<file path="config.mk">
export PLATFORM = asap7
export DESIGN_NAME = gm_arbiter
export DESIGN_NICKNAME = d
export VERILOG_FILES = /design/src/rtl/gm_arbiter.sv
export SDC_FILE = /design/constraint.sdc
export NUM_CORES = 1
export LEC_CHECK = 0
export ABC_AREA = 1
export ABC_CLOCK_PERIOD_IN_PS = 280
export BUFFER_PORTS_ARGS = -buffer_cell BUFx2_ASAP7_75t_R
export CORE_MARGIN = 1.5
export CORE_UTILIZATION = 46
export CORNER = BC
export DETAILED_ROUTE_END_ITERATION = 12
export GPL_ROUTABILITY_DRIVEN = 0
export MAX_ROUTING_LAYER = M5
export PLACE_DENSITY = 0.84
export RECOVER_POWER = 100
export SLEW_MARGIN = 20
export SYNTH_ARGS = -nofsm -noshare
export SYNTH_HDL_FRONTEND = slang
export SYNTH_SLANG_ARGS = --single-unit
</file>
<file path="constraint.sdc">
# times in ps, capacitances in fF
create_clock -name clock_50 -period 280 [get_ports clock_50]
set_input_delay 14 -clock clock_50 [delete_from_list [all_inputs] [get_ports clock_50]]
set_output_delay 14 -clock clock_50 [all_outputs]
set_load 5 [all_outputs]
</file>
<file path="src/rtl/gm_arbiter.sv">
// Global-memory front end: round-robin arbitration of NUM_REQ single-word requesters onto one RAM port.
// Optional macro GM_ARB_STATS_EN adds saturating completed-read/write counters with a clear input.
module gm_arbiter #(
    parameter int unsigned NUM_REQ = 4,
    parameter int unsigned ADDR_W  = 17,
    parameter int unsigned DATA_W  = 32,
    parameter int unsigned RAM_LAT = 2
) (
    input  logic                      clock_50,
    input  logic                      reset_n,
    input  logic [NUM_REQ-1:0]        lm_gm_re,
    input  logic [NUM_REQ-1:0]        lm_gm_we,
    input  logic [NUM_REQ*ADDR_W-1:0] lm_gm_addr,
    input  logic [NUM_REQ*DATA_W-1:0] lm_gm_data,
    output logic [DATA_W-1:0]         gm_lm_data,
    output logic [NUM_REQ-1:0]        gm_lm_ack,
    output logic [ADDR_W-1:0]         gm_ram_addr,
    output logic [DATA_W-1:0]         gm_ram_data,
    output logic                      gm_ram_we,
    input  logic [DATA_W-1:0]         gm_ram_q,
    output logic                      gm_busy
`ifdef GM_ARB_STATS_EN
    ,
    input  logic                      stat_clr,
    output logic [15:0]               stat_reads,
    output logic [15:0]               stat_writes
`endif
);

    localparam int unsigned IDX_W = $clog2(NUM_REQ);
    localparam int unsigned CNT_W = $clog2(RAM_LAT + 1);

    typedef enum logic [1:0] {
        StIdle,
        StIssue,
        StWait,
        StAck
    } state_e;

    state_e              state_q, state_d;
    logic [IDX_W-1:0]    idx_q, idx_d;
    logic [IDX_W-1:0]    last_q, last_d;
    logic                op_wr_q, op_wr_d;
    logic [ADDR_W-1:0]   addr_q, addr_d;
    logic [DATA_W-1:0]   data_q, data_d;
    logic [CNT_W-1:0]    cnt_q, cnt_d;
    logic [DATA_W-1:0]   rdata_q, rdata_d;

    logic [NUM_REQ-1:0]  pend;
    logic                grant_vld;
    logic [IDX_W-1:0]    grant_idx;
    logic [IDX_W-1:0]    scan_idx;

    // A requester asserting both re and we is served as a write.
    assign pend = lm_gm_re | lm_gm_we;

    // Round-robin scan starting just after the last granted index.
    always_comb begin
        grant_vld = 1'b0;
        grant_idx = '0;
        scan_idx  = '0;
        for (int unsigned k = 1; k <= NUM_REQ; k++) begin
            scan_idx = IDX_W'((32'(last_q) + k) % NUM_REQ);
            if (!grant_vld && pend[scan_idx]) begin
                grant_vld = 1'b1;
                grant_idx = scan_idx;
            end
        end
    end

    always_comb begin
        state_d = state_q;
        idx_d   = idx_q;
        last_d  = last_q;
        op_wr_d = op_wr_q;
        addr_d  = addr_q;
        data_d  = data_q;
        cnt_d   = cnt_q;
        rdata_d = rdata_q;
        unique case (state_q)
            StIdle: begin
                if (grant_vld) begin
                    idx_d   = grant_idx;
                    op_wr_d = lm_gm_we[grant_idx];
                    addr_d  = lm_gm_addr[grant_idx*ADDR_W +: ADDR_W];
                    data_d  = lm_gm_data[grant_idx*DATA_W +: DATA_W];
                    state_d = StIssue;
                end
            end
            StIssue: begin
                if (op_wr_q) begin
                    state_d = StAck;
                end else begin
                    cnt_d   = CNT_W'(RAM_LAT);
                    state_d = StWait;
                end
            end
            StWait: begin
                cnt_d = cnt_q - CNT_W'(1);
                if (cnt_q == CNT_W'(1)) begin
                    rdata_d = gm_ram_q;
                    state_d = StAck;
                end
            end
            StAck: begin
                last_d  = idx_q;
                state_d = StIdle;
            end
            default: state_d = StIdle;
        endcase
    end

    always_ff @(posedge clock_50 or negedge reset_n) begin
        if (!reset_n) begin
            state_q <= StIdle;
            idx_q   <= '0;
            last_q  <= IDX_W'(NUM_REQ - 1);
            op_wr_q <= 1'b0;
            addr_q  <= '0;
            data_q  <= '0;
            cnt_q   <= '0;
            rdata_q <= '0;
        end else begin
            state_q <= state_d;
            idx_q   <= idx_d;
            last_q  <= last_d;
            op_wr_q <= op_wr_d;
            addr_q  <= addr_d;
            data_q  <= data_d;
            cnt_q   <= cnt_d;
            rdata_q <= rdata_d;
        end
    end

    // Outputs decode straight from registered state so reset clears them without a clock edge.
    always_comb begin
        gm_lm_ack = '0;
        if (state_q == StAck) begin
            gm_lm_ack[idx_q] = 1'b1;
        end
    end

    assign gm_ram_we   = (state_q == StIssue) && op_wr_q;
    assign gm_busy     = (state_q != StIdle);
    assign gm_ram_addr = addr_q;
    assign gm_ram_data = data_q;
    assign gm_lm_data  = rdata_q;

`ifdef GM_ARB_STATS_EN
    logic [15:0] stat_reads_q;
    logic [15:0] stat_writes_q;

    always_ff @(posedge clock_50 or negedge reset_n) begin
        if (!reset_n) begin
            stat_reads_q  <= '0;
            stat_writes_q <= '0;
        end else if (stat_clr) begin
            stat_reads_q  <= '0;
            stat_writes_q <= '0;
        end else if (state_q == StAck) begin
            if (op_wr_q) begin
                if (stat_writes_q != 16'hFFFF) stat_writes_q <= stat_writes_q + 16'd1;
            end else begin
                if (stat_reads_q != 16'hFFFF) stat_reads_q <= stat_reads_q + 16'd1;
            end
        end
    end

    assign stat_reads  = stat_reads_q;
    assign stat_writes = stat_writes_q;
`endif

    ack_onehot_a: assert property (@(posedge clock_50) disable iff (!reset_n) $onehot0(gm_lm_ack));
    we_busy_a:    assert property (@(posedge clock_50) disable iff (!reset_n) gm_ram_we |-> gm_busy);

endmodule

</file>
==> results of run 1 <==
[critical path, cell delays in order, from the launching register on]
cell         delay, ps
DFFASRHQNx1         52
INVx2               18
BUFx6f              16
OAI21x1              8
AOI21x1             12
NOR2x1              18
BUFx3               20
NAND3x2             11
NOR2x1              12
AOI21x1             26
BUFx24              27
AOI211x1            18
OAI21x1             13
[Yosys cell counts]
cell type      n
NAND3x1       33
AO21x1        55
NOR2x1        84
OR4x1          1
OA21x2        36
NAND2x1      125
TIEHIx1        1
AOI211x1      50
OR2x2          1
AND2x2         4
DFFASRHQNx1   90
AND3x1         6
XOR2x2         1
OAI21x1      113
INVx2          2
NAND2x2        1
INVx1        148
XNOR2x2        1
BUFx6f         3
BUFx3          6
AOI21x1       29
BUFx2         53
[final cells by class]
type	count	area, µm²	share of cell area [%]
Clock buffer	9	0.919	0.532
Sequential cell	90	34.1	19.7
Timing Repair Buffer	794	61.7	35.7
Multi-Input combinational cell	540	60.6	35.1
Tie cell	90	3.94	2.28
Tap cell	110	3.21	1.86
Inverter	150	6.65	3.85
Clock inverter	7	1.68	0.970
[stage by stage]
step | cell area [µm²] | TNS, ps
floorplan | 108 | 0
global placement | 136 | 0
detailed placement | 136 | 0
CTS | 159 | 0
global route | 173 | -164
finish | 173 | -21.0
[registers in the layout, indices dropped and copies added, names as in the netlist]
name,cells
cnt_q,2
gm_lm_data,32
gm_ram_addr,17
gm_ram_data,32
idx_q,2
last_q,2
op_wr_q,1
state_q,2
[worst max path at each step]
stage,endpoint,depth (start not counted),from,slack (ps)
after CTS,gm_ram_addr[1],12,last_q[0],0.3
after floorplan,gm_ram_addr[0],13,last_q[0],1
after detailed placement,gm_ram_addr[1],12,last_q[0],0.4
after global placement,gm_ram_addr[1],12,last_q[0],5
after global routing,gm_ram_data[8],12,last_q[0],-14
final,gm_ram_data[8],12,last_q[0],-6
[kinds of logic (layout without fill, tap and decap cells)]
family                    Yosys count  count (layout)
xor gates and xnor gates            2               2
other                               1              90
and+or+nand+nor                   255             255
DFF                                90              90
buffers and inverters             212             960
AOI/OAI and AO/OA                 283             283
[per-layer routing]
metal  vias up  wire [µm]  track usage (%)
M7           -          0                -
M4         225        566             3.94
M1        4257          -                -
M2        6050       1180             26.6
M3        1160       2140             26.3
M6           0          0                -
M5           0        271             5.02
[repair_timing]
action,4_1_cts,5_1_grt
gates resized for setup,2,29
endpoints found under the hold margin,113,50
hold buffers,274,133
endpoints found under the setup margin,35,50
setup buffers,4,13
pin swaps,0,27
gates cloned,0,7
==> impl_metrics.ini, run 1 <==
[worst_setup_path]
end_kind = register
rr_worst_depth = 12
rrSetupSlack_ps = -6
required_ps = 317
worstReg2RegStart = last_q[0]
critPathKind = reg -> reg
reg2reg_to = gm_ram_data[8]
crit_fanout = 20
arrival_ps = 324
start_kind = register

[final_layout]
mostFrequentLayoutCells = BUFx2 (737), INVx1 (147), NAND2x1 (123)
num_antenna_cells = 0
final.fill_count = 825
final_common_cell = BUFx2
final_cells = 1790
drive_gt1_share_pct = 51.8
finish.utilization_pct = 77.5
finalNetCount = 1913
area_delta_synth_final_pct = 65.4

[floorplanning]
dieArea_um2 = 327
pin_count = 325
dieHeight_um = 18.1
die_w_um = 18.1
core_area_um2 = 223
start_util_pct = 46.9
rows = 55

[sta]
tightest_slew_ps = 153
clock_skew_ps = 3.81
holdWs_ps = 0.187
timing.final.ws_setup_ps = -6.48
finalHoldViolations = 0
slew_violations = 0
max_freq_mhz = 3490
period_share_pct = 102
rsz0062_at_grt = yes
max_slew_margin_pct = 52.2
setup_viol = 6
finalCriticalPeriod_ps = 286

[routing]
dr.first_iter.drc_count = 208
drtPass1Iterations = 6
post_drt_wl_per_cell_um = 2.32
vias = 11700
ant_nets = 0
vias_per_cell = 6.53
wirelength_um = 4150
drc = 0

[clock_tree]
cts_tree = built
numCtsBuffers = 9
path_clk_slew_ps = 26
clk_latency_ps = 51
clk_path_buf_depth = 2
cts-root-buf = BUFx4
htree_levels = 3
clock_sinks = 90

[yosys]
synthesis.area_um2 = 104
synth_compound_area_share_pct = 32.3
synthXorXnorAreaFrac_pct = 0.307
yosys_warnings = 1
yosys.area_share.adder_pct = 0
yosysUniqueCellTypes = 22
syn_area_per_cell_um2 = 0.124
synth_simple_gate_area_share_pct = 23.7
yosys.area.top_type_share_pct = 32.7
synthCells = 843
yosysTopAreaCell = DFFASRHQNx1
netlist_top_cells_area = DFFASRHQNx1 (33%), OAI21x1 (13%), NAND2x1 (10%)
synth_comb_area_leader = compound AO/OA/AOI/OAI gates
synth_seq_cells = 90
yosysSeqAreaShare_pct = 32.7

[worst_hold_path]
hold_class = in -> reg
holdPathEnd = gm_ram_addr[3]
hold_path.startpoint = lm_gm_addr[37]
min_path_cells = 5

[global_route]
grt_pass1_vias = 10200
grt_overflow = 0
track_usage_pct = 16.5
grt_max_degree = 52
grt_first_pass_wirelength_um = 5300

[placement]
io_buffers = 324
dp_slack_ps = 0.362
dp_cells = 1343
hpwl_um = 2320

[flow_run]
cap_violations = 0

[status]
status = finished with violations
violations = negative setup slack
Power of run 1 is not shown: default switching activity piles up to over one toggle a cycle in this logic, so the estimate is an artifact.
==> run 2, diff against run 1 <==
Settings changed: CORE_UTILIZATION 46 to 40, PLACE_DENSITY 0.84 to 0.74.
==> run 2 against run 1 <==
Against the previous run: hold slack improved by 0.59 ps; critical endpoint is now gm_ram_data[23]; count of clock-buffer cells in the layout unchanged; largest cell class unchanged; first-iteration DRC count increased by 0.96%; critical path type unchanged; sequential cell count unchanged; the run still ends with negative setup slack unresolved.
==> impl_metrics.ini, run 2 (synthesized netlist as in run 1, its figures left out) <==
[final_layout]
mostFrequentLayoutCells = BUFx2 (757), INVx1 (147), OAI21x1 (113)
design_area_um2 = 178
finalNetCount = 1950
drive_gt1_share_pct = 53.4
final_common_cell = BUFx2
area_delta_synth_final_pct = 70.5
num_antenna_cells = 0

[worst_setup_path]
critPathKind = reg -> reg
rrSetupSlack_ps = -6
end_kind = register
path_cells = BUFx6f > OAI21x1 > NAND2x1 > NOR2x1 > INVx2 > NAND2x2 > NOR2x1 > NAND2x1 > AOI21x1 > BUFx24 > AOI211x1 > OAI21x1
crit_fanout = 29
start_kind = register
critPathTopFamily = compound AO/OA/AOI/OAI gates
cp_slowest_cell = DFFASRHQNx1
critPathMaxStageDelay_ps = 56
critPathBufInv = 3
required_ps = 318
arrival_ps = 324

[global_route]
grt_max_degree = 52
grt_overflow = 0
grt_first_pass_wirelength_um = 5220
grt_pass1_vias = 10200
track_usage_pct = 14.4

[floorplanning]
die_w_um = 19.2
dieArea_um2 = 367
pin_count = 325
dieHeight_um = 19.2
core_area_um2 = 257
start_util_pct = 40.6
rows = 59

[routing]
drtPass1Iterations = 4
dr.first_iter.drc_count = 210
post_drt_wl_per_cell_um = 2.25
wirelength_um = 4140
vias = 11800
ant_nets = 0
drc = 0
vias_per_cell = 6.41

[sta]
max_slew_margin_pct = 49.7
setup_viol = 20
clock_skew_ps = 4.86
tightest_slew_ps = 161
rsz0062_at_grt = yes
timing.final.ws_setup_ps = -5.98
period_share_pct = 102
holdWs_ps = 0.777
finalHoldViolations = 0
slew_violations = 0
max_freq_mhz = 3500
finalCriticalPeriod_ps = 286

[placement]
io_buffers = 324
placed_area_um2 = 137
dp_slack_ps = -4.04
hpwl_um = 2400

[clock_tree]
cts_tree = built
path_clk_slew_ps = 27
clock_sinks = 90
numCtsBuffers = 9
clk_latency_ps = 52
clk_path_buf_depth = 2
htree_levels = 3
cts-root-buf = BUFx4

[status]
violations = negative setup slack
status = finished with violations

[worst_hold_path]
hold_class = in -> reg

[flow_run]
cap_violations = 0
==> run 2: metal layers <==
metal	GRT usage, %	wire [µm]	up-vias
M7	-	0	-
M6	-	0	0
M5	4.39	256	0
M4	3.99	541	202
M3	22.2	2080	1062
M2	23.4	1260	6151
M1	-	-	4341
==> run 2: cell type report <==
class                           count  area (µm²)
Fill cell                        1036        79.0
Tap cell                          118        3.44
Timing Repair Buffer              831        67.2
Clock inverter                      7        1.63
Inverter                          150        6.62
Tie cell                           90        3.94
Sequential cell                    90        34.1
Clock buffer                        9       0.919
Multi-Input combinational cell    540        60.3
==> run 2: path summary, 6_finish.rpt <==
path / startpoint / endpoint / cells after the start
max: last_q[0] / gm_ram_data[23] / 12
min in group asynchronous: reset_n / last_q[1] / 5
min: lm_gm_data[93] / gm_ram_data[29] / 5
max in group asynchronous: reset_n / gm_lm_data[24] / 5
min reg2reg: gm_ram_addr[0] / gm_ram_addr[0] / 2
max reg2reg: last_q[0] / gm_ram_data[23] / 12
==> run 2: worst min-delay path, stage by stage <==
cell,delay [ps]
BUFx2,11
BUFx2,12
BUFx2,12
AOI211x1,11
OAI21x1,7
==> run 2: metrics by stage <==
step	setup TNS (ps)	cells	util, %
final	-53.1	1835	69.3
after global routing	-287	1835	69.3
after CTS	0	1663	62.4
after detailed placement	-16.7	1360	53.2
after global placement	0	1360	53.2
after floorplan	0	932	-
==> run 2: timing repair <==
action                                  in CTS  in global routing
gates resized for setup                      2                 74
pin swaps                                    1                 77
endpoints found under the setup margin      50                 51
setup buffers                                8                 10
hold buffers                               279                148
endpoints found under the hold margin      108                 50
cloned                                       0                 14
Power of run 2 is left out for the same reason.
==> run 3, diff against run 2 <==
--- a/config.mk
+++ b/config.mk
@@ -8,3 +8,3 @@
 export ABC_AREA = 1
-export ABC_CLOCK_PERIOD_IN_PS = 280
+export ABC_CLOCK_PERIOD_IN_PS = 255
 export BUFFER_PORTS_ARGS = -buffer_cell BUFx2_ASAP7_75t_R
==> constraint.sdc (replaced) <==
# times in ps, capacitances in fF
create_clock -name clock_50 -period 255 [get_ports clock_50]
set_input_delay 12.75 -clock clock_50 [delete_from_list [all_inputs] [get_ports clock_50]]
set_output_delay 12.75 -clock clock_50 [all_outputs]
set_load 2 [all_outputs]
==> run 3 against run 2 <==
Against the previous run: the flow still finishes with violations (negative setup slack); sequential share of layout area about the same; non-clock buffer count increased by 36; first-iteration DRC count increased by 12%; global-route usage increased by 0.13 points; die area unchanged; register-to-register slack got worse by 11 ps; maximum frequency increased by 5.3%.
==> impl_metrics.ini, run 3 (synthesized netlist as in run 1, its figures left out) <==
[final_layout]
mostFrequentLayoutCells = BUFx2 (805), INVx1 (148), NAND2x1 (120)
area_delta_synth_final_pct = 70.1
drive_gt1_share_pct = 53.3
final.fill_count = 1053
num_antenna_cells = 0
design_area_um2 = 178
finalNetCount = 1986
final_common_cell = BUFx2

[global_route]
grt_max_degree = 52
grt_pass1_vias = 10300
grt_first_pass_wirelength_um = 5310
grt_overflow = 0
track_usage_pct = 14.5

[sta]
setup_viol = 51
slew_violations = 0
tightest_slew_ps = 142
holdWs_ps = 1.14
finalCriticalPeriod_ps = 272
max_slew_margin_pct = 55.7
finalHoldViolations = 0
timing.final.ws_setup_ps = -16.5
rsz0062_at_grt = yes
clock_skew_ps = 3.25
max_freq_mhz = 3680
finalSetupTns_ps = -518
period_share_pct = 106

[clock_tree]
clock_sinks = 90
clk_path_buf_depth = 2
clk_latency_ps = 50
htree_levels = 3
numCtsBuffers = 9
cts-root-buf = BUFx4
cts_tree = built
path_clk_slew_ps = 25

[routing]
vias_per_cell = 6.24
vias = 11700
dr.first_iter.drc_count = 236
wirelength_um = 4020
drtPass1Iterations = 4
drc = 0
post_drt_wl_per_cell_um = 2.15
ant_nets = 0

[status]
violations = negative setup slack
status = finished with violations

[floorplanning]
dieHeight_um = 19.2
dieArea_um2 = 367
start_util_pct = 40.6
core_area_um2 = 257
pin_count = 325
rows = 59
die_w_um = 19.2

[worst_setup_path]
end_kind = register
start_kind = register
required_ps = 293
critPathKind = reg -> reg
arrival_ps = 309
crit_fanout = 24

[worst_hold_path]
hold_class = in -> reg

[placement]
io_buffers = 324
placed_area_um2 = 138
hpwl_um = 2430

[flow_run]
cap_violations = 0
-- run 3: worst paths after layout --
| check | startpoint | end | slack [ps] | depth (start not counted) |
|---|---|---|---|---|
| min in group asynchronous | reset_n | gm_lm_data[26] | 11 | 5 |
| max in group asynchronous | reset_n | gm_ram_addr[14] | 180 | 5 |
| hold reg to reg | gm_ram_addr[0] | gm_ram_addr[0] | 47 | 2 |
| hold / removal | lm_gm_data[74] | gm_ram_data[10] | 1 | 5 |
| setup / recovery | last_q[0] | gm_ram_data[17] | -17 | 13 |
| setup reg to reg | last_q[0] | gm_ram_data[17] | -17 | 13 |
-- run 3: final cells by class --
class                      count  area, µm²  share of cell area [%]
timing repair buffer         867       67.5                    38.0
multi-input combinational    540       59.3                    33.4
sequential                    90       34.1                    19.2
inverter                     150       6.65                    3.74
tie                           90       3.94                    2.21
tap                          118       3.44                    1.94
clock inverter                 7       1.90                    1.07
clock buffer                   9      0.919                   0.517
-- run 3: repair_timing --
item / CTS / global route
pin swaps: 0 / 13
endpoints found under the hold margin: 106 / 50
setup buffers: 2 / 0
resized for setup: 17 / 12
endpoints found under the setup margin: 50 / 53
hold buffers: 281 / 195
-- run 3: critical path, cell delays in order, from the launching register on --
cell,delay [ps]
DFFASRHQNx1,54
INVx2,18
BUFx3,17
OAI21x1,8
AOI21x1,13
NOR2x1,13
BUFx3,18
NAND3x2,12
NOR2x1,11
AOI21x1,15
BUFx6f,18
BUFx12f,16
AOI211x1,17
OAI21x1,13
-- run 3: stage by stage --
| stage | setup WS (ps) | cells | utilization, % |
|---|---|---|---|
| final | -16.5 | 1871 | 69.1 |
| after global routing | -23.3 | 1871 | 69.1 |
| after CTS | -5.86 | 1676 | 63.4 |
| after detailed placement | -5.02 | 1377 | 53.8 |
| after global placement | -2.13 | 1377 | 53.8 |
| after floorplan | -13.9 | 932 | - |
-- run 3: metal layers --
layer | part of all wire (%) | vias up | track usage (%) | routed length, µm
M7 | 0 | - | - | 0
M6 | 0 | 0 | - | 0
M5 | 6.0 | 0 | 4.61 | 243
M4 | 12 | 194 | 3.77 | 475
M3 | 51 | 972 | 22.2 | 2040
M2 | 31 | 6094 | 24.0 | 1260
M1 | - | 4413 | - | -
Power of run 3 is left out for the same reason.
